`src/rtl/button_debouncer.sv`:
```
// button_debouncer: two-flop synchroniser plus an independent debounce FSM per
// push-button. Produces a clean registered level and a one-cycle press pulse
// per channel, so downstream loading logic sees each physical press once.
module button_debouncer #(
  parameter int NB_BUTTONS      = 3,
  parameter int DEBOUNCE_CYCLES = 1000000,
  parameter int NB_COUNTER      = $clog2(DEBOUNCE_CYCLES)
) (
  input  logic                  i_clock,
  input  logic                  i_reset,
  input  logic [NB_BUTTONS-1:0] i_buttons,
  output logic [NB_BUTTONS-1:0] o_level,
  output logic [NB_BUTTONS-1:0] o_pulse
);

  // Channel FSM encoding.
  localparam logic [1:0] ST_LOW       = 2'd0;
  localparam logic [1:0] ST_WAIT_HIGH = 2'd1;
  localparam logic [1:0] ST_HIGH      = 2'd2;
  localparam logic [1:0] ST_WAIT_LOW  = 2'd3;

  // Last count value of a stability window; the counter never goes past it.
  localparam logic [NB_COUNTER-1:0] CNT_LAST = NB_COUNTER'(DEBOUNCE_CYCLES - 1);

  logic [NB_BUTTONS-1:0] meta_q;
  logic [NB_BUTTONS-1:0] sync_q;

  // Two-flop synchroniser; sync_q is the only view of the buttons the FSMs use.
  always_ff @(posedge i_clock or posedge i_reset) begin
    if (i_reset) begin
      meta_q <= '0;
      sync_q <= '0;
    end else begin
      meta_q <= i_buttons;
      sync_q <= meta_q;
    end
  end

  genvar gi;
  generate
    for (gi = 0; gi < NB_BUTTONS; gi++) begin : g_chan
      logic [1:0]            state_q, state_d;
      logic [NB_COUNTER-1:0] cnt_q, cnt_d;
      logic                  level_q, level_d;
      logic                  pulse_q, pulse_d;
      logic                  s;

      assign s = sync_q[gi];

      // Next-state logic: an opposite sample in a WAIT state falls back to the
      // settled state, so any bounce restarts the acceptance window.
      always_comb begin
        state_d = state_q;
        cnt_d   = cnt_q;
        level_d = level_q;
        pulse_d = 1'b0;
        case (state_q)
          ST_LOW: begin
            if (s) begin
              state_d = ST_WAIT_HIGH;
              cnt_d   = '0;
            end
          end
          ST_WAIT_HIGH: begin
            if (!s) begin
              state_d = ST_LOW;
              cnt_d   = '0;
            end else if (cnt_q == CNT_LAST) begin
              state_d = ST_HIGH;
              level_d = 1'b1;
              pulse_d = 1'b1;
            end else begin
              cnt_d = cnt_q + NB_COUNTER'(1);
            end
          end
          ST_HIGH: begin
            if (!s) begin
              state_d = ST_WAIT_LOW;
              cnt_d   = '0;
            end
          end
          ST_WAIT_LOW: begin
            if (s) begin
              state_d = ST_HIGH;
              cnt_d   = '0;
            end else if (cnt_q == CNT_LAST) begin
              state_d = ST_LOW;
              level_d = 1'b0;
            end else begin
              cnt_d = cnt_q + NB_COUNTER'(1);
            end
          end
          default: begin
            state_d = ST_LOW;
            cnt_d   = '0;
            level_d = 1'b0;
          end
        endcase
      end

      // Channel state registers; reset aborts any count in progress.
      always_ff @(posedge i_clock or posedge i_reset) begin
        if (i_reset) begin
          state_q <= ST_LOW;
          cnt_q   <= '0;
          level_q <= 1'b0;
          pulse_q <= 1'b0;
        end else begin
          state_q <= state_d;
          cnt_q   <= cnt_d;
          level_q <= level_d;
          pulse_q <= pulse_d;
        end
      end

      assign o_level[gi] = level_q;
      assign o_pulse[gi] = pulse_q;
    end
  endgenerate

endmodule

```
`config.mk`:
```
export PLATFORM = ihp-sg13g2
export DESIGN_NAME = button_debouncer
export DESIGN_NICKNAME = d
export VERILOG_FILES = /design/src/rtl/button_debouncer.sv
export SDC_FILE = /design/constraint.sdc
export NUM_CORES = 1
export LEC_CHECK = 0
export BUFFER_PORTS_ARGS = -buffer_cell sg13g2_buf_2
export CELL_PAD_IN_SITES_DETAIL_PLACEMENT = 1
export CELL_PAD_IN_SITES_GLOBAL_PLACEMENT = 1
export CORE_MARGIN = 20
export CORE_UTILIZATION = 30
export DETAILED_ROUTE_END_ITERATION = 8
export PLACE_DENSITY_LB_ADDON = 0.2
export SLEW_MARGIN = 20
export SYNTH_ARGS = -nofsm -noshare
export SYNTH_HDL_FRONTEND = slang
export SYNTH_SLANG_ARGS = --single-unit
export TNS_END_PERCENT = 5
```
`constraint.sdc`:
```
create_clock -name i_clock -period 3.72 [get_ports i_clock]
set_clock_uncertainty 0.2 [all_clocks]
set_input_delay 0.372 -clock i_clock [delete_from_list [all_inputs] [get_ports i_clock]]
set_output_delay 0.372 -clock i_clock [all_outputs]
set_load 0.02 [all_outputs]
```
==> out/results.tsv, run 1 <==
stage	metric	value	unit
min_path	min_delay_worst_endpoint	g_chan[1].level_q$_DFFE_PP0P_	
cells_and_area	layout.filler_cells	1748	
routing	route.detailed.drc	0	
floorplanning	dieHeight	201.4	µm
global_route	via_count_of_the_first_global_routing_pass	3709	
clocking	cts_tree	built	
critical_path	timing.reg2reg.setup_slack	1990	ps
logic_synthesis	yosysWarnings	1	
critical_path	worst-endpoint-arrival	1710	ps
logic_synthesis	yosysTopAreaCellShare	0.4892	
critical_path	critPathMaxStageDelay	390	ps
job	max_cap_viol	0	
sta	final.period_utilization	0.4637	
clocking	htreeDepth	4	
sta	least_setup_slack_across_all_paths_after_layout	1995	ps
critical_path	largest_fanout_on_the_critical_path	8	
cells_and_area	seq_area	0.003821	mm²
cells_and_area	layout-drive-gt1-share	0.06731	
clocking	clk_root_buffer_cell	buf_8	
logic_synthesis	synth_largest_area_cell	dfrbpq_1	
clocking	cts_inserted_buffers	17	
sta	timing_max_transition_violations_final	0	
routing	via_count	3536	
global_route	global_route_wire_length_before_repair	23150	µm
floorplanning	tapCellCount	0	
cells_and_area	layout_commonest_cell	dfrbpq_1	
critical_path	worstSetupStartpoint	g_chan[1].cnt_q[2]$_DFFE_PP0P_	
critical_path	cp_cell_sequence	nand4_1, nor4_2, nand4_1, a21o_1, a21o_1	
cells_and_area	layout.cells.most_common_list	dfrbpq_1 (78), o21ai_1 (73), nand2_1 (55)	
min_path	worstHoldPathType	flip-flop to flip-flop	
critical_path	reg2reg_to	g_chan[1].cnt_q[19]$_DFFE_PP0P_	
routing	route.detailed.vias_per_inst	6.800	
clocking	clock_sink_count	78	
routing	wl_per_cell	27.26	µm
power	p_total	2.132	mW
sta	totalNegativeSetupSlack	0	ps
routing	dr.first_iter.drc_count	168	
global_route	overflow	0	
logic_synthesis	ys_seq_area_frac	0.4892	
placement	detailedPlace.worstSlack	1940	ps
sta	max-slew-margin-rel	0.8537	
outcome	status	complete, but fails checks	
global_route	maximum_number_of_pins_on_one_net_before_global_route_repair	17	
clocking	clk_pin_slew	30	ps
sta	clock.fmax	0.5797	GHz
placement	detailed_place_hpwl	10230	µm
routing	drt-pass1-iter-count	4	
clocking	holdBufCountCts	6	
floorplanning	chipWidth	201.4	µm
floorplanning	io_pins	11	
sta	finalSetupViolations	0	
logic_synthesis	synthTopCellsByArea	dfrbpq_1 (49%), o21ai_1 (8.5%), nand2_1 (5.1%), nand3_1 (3.8%), nand4_1 (3.8%)	
critical_path	critical_path_class	flip-flop to flip-flop	
logic_synthesis	synthCells	499	
clocking	cts.path.max_buffers	2	
global_route	grt_antenna_before_repair	0	
critical_path	rr_startpoint	g_chan[1].cnt_q[2]$_DFFE_PP0P_	
floorplanning	initial_utilization	0.3134	
sta	hold_viol	0	
global_route	grt_use_total	0.04945	
sta	fanout_violations	1	
sta	grt_setup_unrepaired	no	
placement	placed_area	0.007738	mm²
floorplanning	fp-row-count	41	
power	p_leak	1019	nW
placement	gpl.final_weighted_congestion	0.4624	
floorplanning	design.die.area	0.04055	mm²
logic_synthesis	synth_fp_nets	504	
critical_path	critPathSlowestCell	nor4_2	
logic_synthesis	dominantRegCellSynth	dfrbpq_1	
min_path	hold_path_depth	2	
clocking	post_cts.repair.setup_buffers	0	
critical_path	crit_path_required_time	3710	ps
placement	numPortBuffers	10	
sta	finalCriticalPeriod	1725	ps
critical_path	worstSetupStartpointType	flip-flop	
logic_synthesis	ys_types	31	
cells_and_area	multi_input_comb_area	0.003496	mm²
outcome	violations	max-fanout violations	
floorplanning	floorplan.core_area	0.02492	mm²
routing	route.antenna.remaining_nets	0	
cells_and_area	final_net_count	525	
cells_and_area	area_growth_syn_to_layout	10.06	%
critical_path	worst-r2r-cell-count	5	
clocking	post_cts_resize_count	0	
logic_synthesis	syn-cell-area	0.007811	mm²
clocking	worst_skew_pair.late_latency	300	ps
min_path	hold_crit_start	g_chan[1].level_q$_DFFE_PP0P_	
logic_synthesis	synth_seq_cells	78	
routing	routed_wl	14180	µm
sta	worst_pin_slew	366.8	ps
critical_path	endpoint_kind	flip-flop	
logic_synthesis	syn_area_per_cell	15.65	µm²
power	power_density	248.0	mW/mm²
cells_and_area	antenna_diodes	0	
power	ir_drop	1.293	mV
cells_and_area	post_layout_inst_area	0.008597	mm²
cells by family after synthesis:
group	synth area share
muxes	0.009292
AOI/OAI and AO/OA	0.1440
and+or+nand+nor	0.2590
buffers and inverters	0.06318
xor gates and xnor gates	0.03531
DFF	0.4892
layout make-up:
type,count,area share
clock inverter,2,0.001266
clock buffer,17,0.08717
multi-input combinational,356,0.4067
inverter,23,0.01456
sequential,78,0.4445
timing repair buffer,44,0.04580
state kept, by name, indices dropped and copies added (netlist names):
signal          flops
g_chan.cnt_q       60
g_chan.state_q      6
g_chan.level_q      3
g_chan.pulse_q      3
meta_q              3
sync_q              3
cell usage after synthesis, types with 3 or more instances:
cell      instances
nor2b_1           3
buf_8             3
nor2_1           28
or2_1             6
nand2_1          55
nor4_2            6
nor4_1           11
nand3_1          33
o21ai_1          73
buf_2             4
nand4_1          27
mux2_1            4
and3_1            3
and2_1           15
a21o_1           11
dfrbpq_1         78
nor3_1           11
and4_1            3
a21oi_1          24
nand2b_1          6
xor2_1            8
nand3b_1          3
a22oi_1           7
or4_1             3
inv_1            23
xnor2_1          11
buf_1            34
critical path: cells and delay by family (launching register included):
kind	cells	cell delay, ps
AO/OA/AOI/OAI	2	260
AND/OR/NAND/NOR	3	920
flip-flops	1	230
how the worst max path moves through the flow:
stage	endpoint	slack, ps
2_1_floorplan	g_chan[0].cnt_q[0]$_DFFE_PP0P_	1590
3_3_place_gp	meta_q[2]$_DFF_PP0_	1980
3_5_place_dp	g_chan[2].state_q[0]$_DFFE_PP0P_	1940
4_1_cts	g_chan[1].cnt_q[19]$_DFFE_PP0P_	1990
5_1_grt	g_chan[1].cnt_q[19]$_DFFE_PP0P_	1870
6_report	g_chan[1].cnt_q[19]$_DFFE_PP0P_	1990
routing by layer:
metal / wire (µm) / share of wire / up-vias / global-route usage
Metal5: 0 / 0 / - / 0
Metal4: 313 / 0.022 / 0 / 0
Metal3: 6077 / 0.43 / 42 / 0.07629
Metal2: 7785 / 0.55 / 1646 / 0.1270
Metal1: - / - / 1848 / -
metrics by stage:
step | hold slack (ps) | util | cells
floorplan | -16.42 | - | 499
global placement | -15.70 | 0.3105 | 495
detailed placement | -13.94 | 0.3105 | 495
CTS | 109.6 | 0.3450 | 520
global route | 133.2 | 0.3450 | 520
finish | 101.2 | 0.3450 | 520
report_power, final:
part	internal [mW]	total, mW	switching, mW
clock	0.645	0.923	0.277
sequential	1.14	1.15	0.00849
combinational	0.0179	0.0577	0.0397
Note: power is estimated with default switching activity, not from simulation.
==> inputs of run 2 (changes only) <==
clock period = 1.4 ns   (was 3.72 ns; I/O delays follow)
==> out/results.tsv, run 2 (synthesis gave the netlist of run 1 again) <==
stage	metric	value	unit	change
outcome	violations	negative hold slack, max-fanout violations		
global_route	global_route_wire_length_before_repair	25970	µm	+12%
routing	routed_wl	15320	µm	+8.1%
global_route	via_count_of_the_first_global_routing_pass	4194		+13%
global_route	grt_busiest_layer	Metal2		
critical_path	worst-endpoint-arrival	1370	ps	-340 ps
sta	hold_viol	1		+1
sta	grt_setup_unrepaired	yes		
global_route	grt_use_metal4	0		unchanged
sta	finalSetupViolations	0		unchanged
floorplanning	dieHeight	201.4	µm	unchanged
cells_and_area	antenna_diodes	0		unchanged
floorplanning	design.die.area	0.04055	mm²	unchanged
clocking	htreeDepth	4		unchanged
routing	dr.first_iter.drc_count	192		+14%
cells_and_area	final_net_count	619		+18%
power	p_leak	960.5	nW	-5.7%
cells_and_area	layout_commonest_cell	buf_1		
routing	route.antenna.remaining_nets	0		unchanged
sta	worst_pin_slew	249.8	ps	-117.0 ps
critical_path	critical_path_class	flip-flop to flip-flop		
floorplanning	floorplan.core_area	0.02492	mm²	unchanged
clocking	cts_tree	built		
min_path	worstHoldPathType	flip-flop to flip-flop		
routing	drt-pass1-iter-count	4		unchanged
sta	final.period_utilization	0.9957		+0.5320
critical_path	largest_fanout_on_the_critical_path	5		-3
clocking	clock_sink_count	78		unchanged
global_route	gr-usage-metal3	0.08458		+0.008294
clocking	worst_skew_pair.late_latency	300	ps	about the same
sta	whs	-3.570	ps	-104.8 ps
sta	finalCriticalPeriod	1394	ps	-331.1 ps
placement	placed_area	0.008482	mm²	+9.6%
global_route	maximum_number_of_pins_on_one_net_before_global_route_repair	17		unchanged
global_route	groute.layer.metal2.usage	0.1407		+0.01378
cells_and_area	post_layout_inst_area	0.009509	mm²	+11%
sta	fanout_violations	1		unchanged
placement	detailed_place_hpwl	11250	µm	+10%
power	power_density	600.6	mW/mm²	+140%
outcome	status	complete, but fails checks		
critical_path	worstPathBufferInverterCount	2		+2
sta	max-slew-margin-rel	0.9004		+0.04664
cells_and_area	area_growth_syn_to_layout	21.74	%	
floorplanning	chipWidth	201.4	µm	unchanged
placement	gpl.final_weighted_congestion	0.4630		+0.13%
floorplanning	io_pins	11		unchanged
power	ir_drop	9.489	mV	+630%
floorplanning	fp-row-count	41		unchanged
critical_path	critPathMaxStageDelay	180	ps	-210 ps
clocking	clk_pin_slew	30	ps	about the same
cells_and_area	layout-drive-gt1-share	0.1564		+0.08904
routing	route.detailed.vias_per_inst	6.288		-7.5%
clocking	cts_inserted_buffers	17		unchanged
routing	via_count	3861		+9.2%
critical_path	cp_cell_sequence	nor3_1, nand4_1, buf_2, nor4_2, buf_2, and3_1, nand3b_1		
job	max_cap_viol	0		unchanged
cells_and_area	largest_register_ff_count	60		unchanged
critical_path	critical-path-top-cell-by-count	buf_2		
cells_and_area	layout.filler_cells	1780		+1.8%
floorplanning	initial_utilization	0.3134		unchanged
cells_and_area	largest-register	g_chan.cnt_q		
global_route	grt_antenna_before_repair	0		unchanged
placement	numPortBuffers	10		unchanged
clocking	clk_root_buffer_cell	buf_8		
critical_path	crit_path_required_time	1380	ps	-2330 ps
routing	route.detailed.drc	0		unchanged
floorplanning	tapCellCount	0		unchanged
clocking	cts.path.max_buffers	2		unchanged
critical_path	critPathSlowestCell	dfrbpq_1		
critical_path	worstSetupStartpointType	flip-flop		
critical_path	cp_top_family	simple AND/OR/NAND/NOR gates		
sta	timing_max_transition_violations_final	0		unchanged
sta	clock.fmax	0.7174	GHz	+24%
critical_path	endpoint_kind	flip-flop		
global_route	overflow	0		unchanged
power	p_total	5.711	mW	+170%
cells_and_area	layout.cells.most_common_list	buf_1 (80), o21ai_1 (73), dfrbpq_1 (71)		
global_route	grt_use_total	0.05482		+0.005371
routing	wl_per_cell	24.96	µm	-8.5%
cells_and_area	top_regs	g_chan.cnt_q: 60 flops, g_chan.state_q: 6 flops		
-- run 2: final timing paths --
path                                                 from  slack, ps  depth (start not counted)                         endpoint
setup / recovery           g_chan[0].cnt_q[8]$_DFFE_PP0P_          6                          7    g_chan[0].level_q$_DFFE_PP0P_
hold / removal                        meta_q[0]$_DFF_PP0_         -4                          0              sync_q[0]$_DFF_PP0_
setup reg to reg           g_chan[0].cnt_q[8]$_DFFE_PP0P_          6                          7    g_chan[0].level_q$_DFFE_PP0P_
hold reg to reg                       meta_q[0]$_DFF_PP0_         -4                          0              sync_q[0]$_DFF_PP0_
max in group asynchronous                         i_reset        340                          5   g_chan[1].cnt_q[5]$_DFFE_PP0P_
min in group asynchronous                         i_reset        300                          3  g_chan[2].cnt_q[19]$_DFFE_PP0P_
-- run 2: routing by layer --
layer / vias up / wire [µm]
Metal1: 2043 / -
Metal2: 1791 / 8852
Metal3: 25 / 6362
Metal4: 2 / 104
Metal5: - / 4
-- run 2: cell type report --
type	count	area (µm²)	area share
Inverter	23	127.0	0.01336
Clock inverter	2	10.89	0.001145
Multi-Input combinational cell	356	3558	0.3742
Clock buffer	17	749.3	0.07880
Timing Repair Buffer	138	1230	0.1294
Sequential cell	78	3834	0.4032
-- run 2: per-stage QoR --
step	utilization	setup TNS [ps]	setup slack, ps	hold slack (ps)	instances
floorplan	-	-58.99	-58.99	-27.77	499
detailed placement	0.3404	-156.0	-66.95	-15.23	581
global placement	0.3404	-46.10	-26.24	-14.89	581
CTS	0.3767	-29.00	-10.36	0.4202	610
finish	0.3816	0	6.057	-3.570	614
global route	0.3816	-1015	-107.7	10.50	614
-- run 2: report_power, final --
| part | total [mW] | switching [mW] | internal, mW |
|---|---|---|---|
| logic | 0.198 | 0.125 | 0.0736 |
| registers | 3.05 | 0.0131 | 3.04 |
| clock network | 2.46 | 0.749 | 1.71 |
| total | 5.71 | 0.887 | 4.82 |
-- run 2: worst register-to-register path: cells and delay by family, from the launching register on --
| kind | cells | stage delay (ps) |
|---|---|---|
| buffers and inverters | 2 | 260 |
| flip-flops | 1 | 180 |
| AND/OR/NAND/NOR | 5 | 630 |
-- run 2: what timing repair did --
item	CTS	global route
hold buffers	6	0
cloned	0	0
setup buffers	4	4
hold endpoints to repair	7	0
endpoints found under the setup margin	13	46
resized for setup	5	29
pin swaps	9	24
==> inputs of run 3 (changes only) <==
GPL_TIMING_DRIVEN = 0   (was unset)
==> out/results.tsv, run 3 (synthesis gave the netlist of run 1 again) <==
stage	metric	value	unit	change
cells_and_area	layout-drive-gt1-share	0.2126		+0.05627
routing	detailroute.wirelength.metal3	6796	µm	+6.8%
critical_path	critPathSlowestCell	dfrbpq_1		
cells_and_area	largest-register	g_chan.cnt_q		
clocking	htreeDepth	4		unchanged
critical_path	worstSetupStartpoint	g_chan[2].cnt_q[7]$_DFFE_PP0P_		
cells_and_area	largest_register_ff_count	60		unchanged
critical_path	timing.reg2reg.setup_slack	-30	ps	-30 ps
sta	timing_max_transition_violations_final	0		unchanged
floorplanning	fp-row-count	41		unchanged
placement	gpl.final_weighted_congestion	0.4627		about the same
cells_and_area	multi_input_comb_area	0.003636	mm²	+2.2%
clocking	worst_skew_pair.late_latency	300	ps	about the same
sta	finalSetupViolations	3		+3
sta	least_setup_slack_across_all_paths_after_layout	-25.28	ps	-31.34 ps
outcome	status	complete, but fails checks		
critical_path	rr_startpoint	g_chan[2].cnt_q[7]$_DFFE_PP0P_		
clocking	cts_tree	built		
sta	finalCriticalPeriod	1425	ps	+31.34 ps
routing	route.detailed.drc	0		unchanged
cells_and_area	seq_area	0.003848	mm²	+0.38%
cells_and_area	antenna_diodes	0		unchanged
critical_path	worst-endpoint-arrival	1400	ps	+30 ps
routing	routed_wl	16190	µm	+5.6%
power	power_density	591.1	mW/mm²	-1.6%
floorplanning	floorplan.core_area	0.02492	mm²	unchanged
placement	numPortBuffers	10		unchanged
sta	fanout_violations	1		unchanged
sta	clock.fmax	0.7016	GHz	-2.2%
floorplanning	dieHeight	201.4	µm	unchanged
global_route	grt_antenna_before_repair	0		unchanged
min_path	worstHoldPathType	input pin to async pin		
floorplanning	initial_utilization	0.3134		unchanged
power	p_leak	957.6	nW	-0.31%
job	max_cap_viol	0		unchanged
routing	wl_per_cell	26.89	µm	+7.7%
critical_path	largest_fanout_on_the_critical_path	5		unchanged
outcome	violations	max-fanout violations, negative setup slack		
floorplanning	design.die.area	0.04055	mm²	unchanged
sta	worst_pin_slew	368.9	ps	+119.0 ps
critical_path	critical-path-top-cell-by-count	buf_2		
floorplanning	chipWidth	201.4	µm	unchanged
critical_path	endpoint_kind	flip-flop		
critical_path	worstPathBufferInverterCount	2		unchanged
floorplanning	io_pins	11		unchanged
clocking	clk_root_buffer_cell	buf_8		
global_route	maximum_number_of_pins_on_one_net_before_global_route_repair	17		unchanged
power	ir_drop	8.634	mV	-9.0%
critical_path	critPathMaxStageDelay	210	ps	+30 ps
critical_path	reg2reg_to	g_chan[2].cnt_q[18]$_DFFE_PP0P_		
routing	route.detailed.vias_per_inst	6.399		+1.8%
global_route	global_route_wire_length_before_repair	25670	µm	-1.2%
critical_path	cp_cell_sequence	nand4_1, buf_2, nor4_2, buf_2, nand3_1, mux2_1, o21ai_1		
clocking	cts_inserted_buffers	17		unchanged
cells_and_area	postLayoutCoreUtil	0.3901		+0.008518
sta	grt_setup_unrepaired	yes		
routing	route.antenna.remaining_nets	0		unchanged
global_route	via_count_of_the_first_global_routing_pass	4013		-4.3%
cells_and_area	layout_commonest_cell	o21ai_1		
cells_and_area	area_growth_syn_to_layout	24.46	%	
placement	detailedPlace.worstSlack	-386.0	ps	-319.1 ps
global_route	grt_use_total	0.05555		+0.0007290
cells_and_area	layout.cells.most_common_list	o21ai_1 (73), dfrbpq_1 (63), buf_1 (56)		
global_route	overflow	0		unchanged
clocking	clk_pin_slew	30	ps	about the same
sta	max-slew-margin-rel	0.8529		-0.04746
routing	wl_metal4	123	µm	+18%
critical_path	cp_top_family	simple AND/OR/NAND/NOR gates		
clocking	cts.path.max_buffers	2		unchanged
routing	drt-pass1-iter-count	4		unchanged
clocking	clock_sink_count	78		unchanged
critical_path	worst_setup_path_endpoint	g_chan[2].cnt_q[18]$_DFFE_PP0P_		
sta	whs	24.93	ps	+28.51 ps
critical_path	crit_path_required_time	1380	ps	about the same
critical_path	worst-r2r-cell-count	7		unchanged
power	p_total	5.747	mW	+0.62%
sta	totalNegativeSetupSlack	-56.80	ps	-56.80 ps
cells_and_area	top_regs	g_chan.cnt_q: 60 flops, g_chan.state_q: 6 flops		
critical_path	crit_cells	7		unchanged
sta	hold_viol	0		-1
routing	metal2Wirelength	9265	µm	+4.7%
routing	via_count	3852		-0.23%
placement	detailed_place_hpwl	11280	µm	+0.26%
cells_and_area	final_net_count	607		-1.9%
floorplanning	tapCellCount	0		unchanged
critical_path	worstSetupStartpointType	flip-flop		
cells_and_area	layout.filler_cells	1737		-2.4%
sta	final.period_utilization	1.018		+0.02239
routing	dr.first_iter.drc_count	135		-30%
critical_path	critical_path_class	flip-flop to flip-flop		
## run 3: cell types whose count changed in the layout (fill, tap and decap cells not counted), moves of 3 or more
cell,before,now
buf_1,80,56
buf_8,5,15
dfrbpq_1,71,63
dfrbpq_2,7,15
buf_4,4,11
buf_2,44,39
nand2_1,53,49
nand2_2,2,6
nor3_1,9,6
nor3_2,3,6
nor4_1,9,6
nor4_2,8,11
## run 3: worst min-delay path, delay by kind of cell
kind / cells / cell delay [ps]
buffers and inverters: 3 / 240
## run 3: repair_timing
item	CTS	global route
hold endpoints to repair	6	0
setup buffers	25	16
setup endpoints to repair	63	70
pin swaps	19	27
hold buffers	6	0
resized for setup	53	49
## run 3: worst min path at each step
stage | startpoint | to | slack [ps] | cells past startpoint
after global routing | i_reset | g_chan[1].state_q[1]$_DFFE_PP0P_ | 30 | 3
final | i_reset | g_chan[1].state_q[1]$_DFFE_PP0P_ | 20 | 3
after CTS | i_reset | g_chan[1].state_q[1]$_DFFE_PP0P_ | 20 | 3
after detailed placement | meta_q[0]$_DFF_PP0_ | sync_q[0]$_DFF_PP0_ | -10 | 0
after global placement | meta_q[2]$_DFF_PP0_ | sync_q[2]$_DFF_PP0_ | -20 | 0
after floorplan | i_buttons[0] | meta_q[0]$_DFF_PP0_ | -30 | 0
## run 3: final cells by class
type	count	area share
Inverter	23	0.01325
Clock buffer	17	0.07708
Timing Repair Buffer	86	0.08865
Clock inverter	2	0.001120
Sequential cell	78	0.3959
Multi-Input combinational cell	356	0.3740
Buffer	40	0.05002
## run 3: power breakdown
part           internal, mW  switching [mW]
Clock                  1.71           0.740
Sequential             3.04          0.0109
Combinational        0.0998           0.143
## run 3: per-layer routing
layer | part of all wire | GRT usage
Metal3 | 0.42 | 0.08769
Metal4 | 0.0076 | 0
Metal2 | 0.57 | 0.1401
Metal5 | 0 | 0
## run 3: metrics by stage
step,cells,instance area (µm²)
floorplan,499,7813
global placement,509,7904
detailed placement,538,8114
CTS,586,9382
global route,602,9722
finish,602,9722
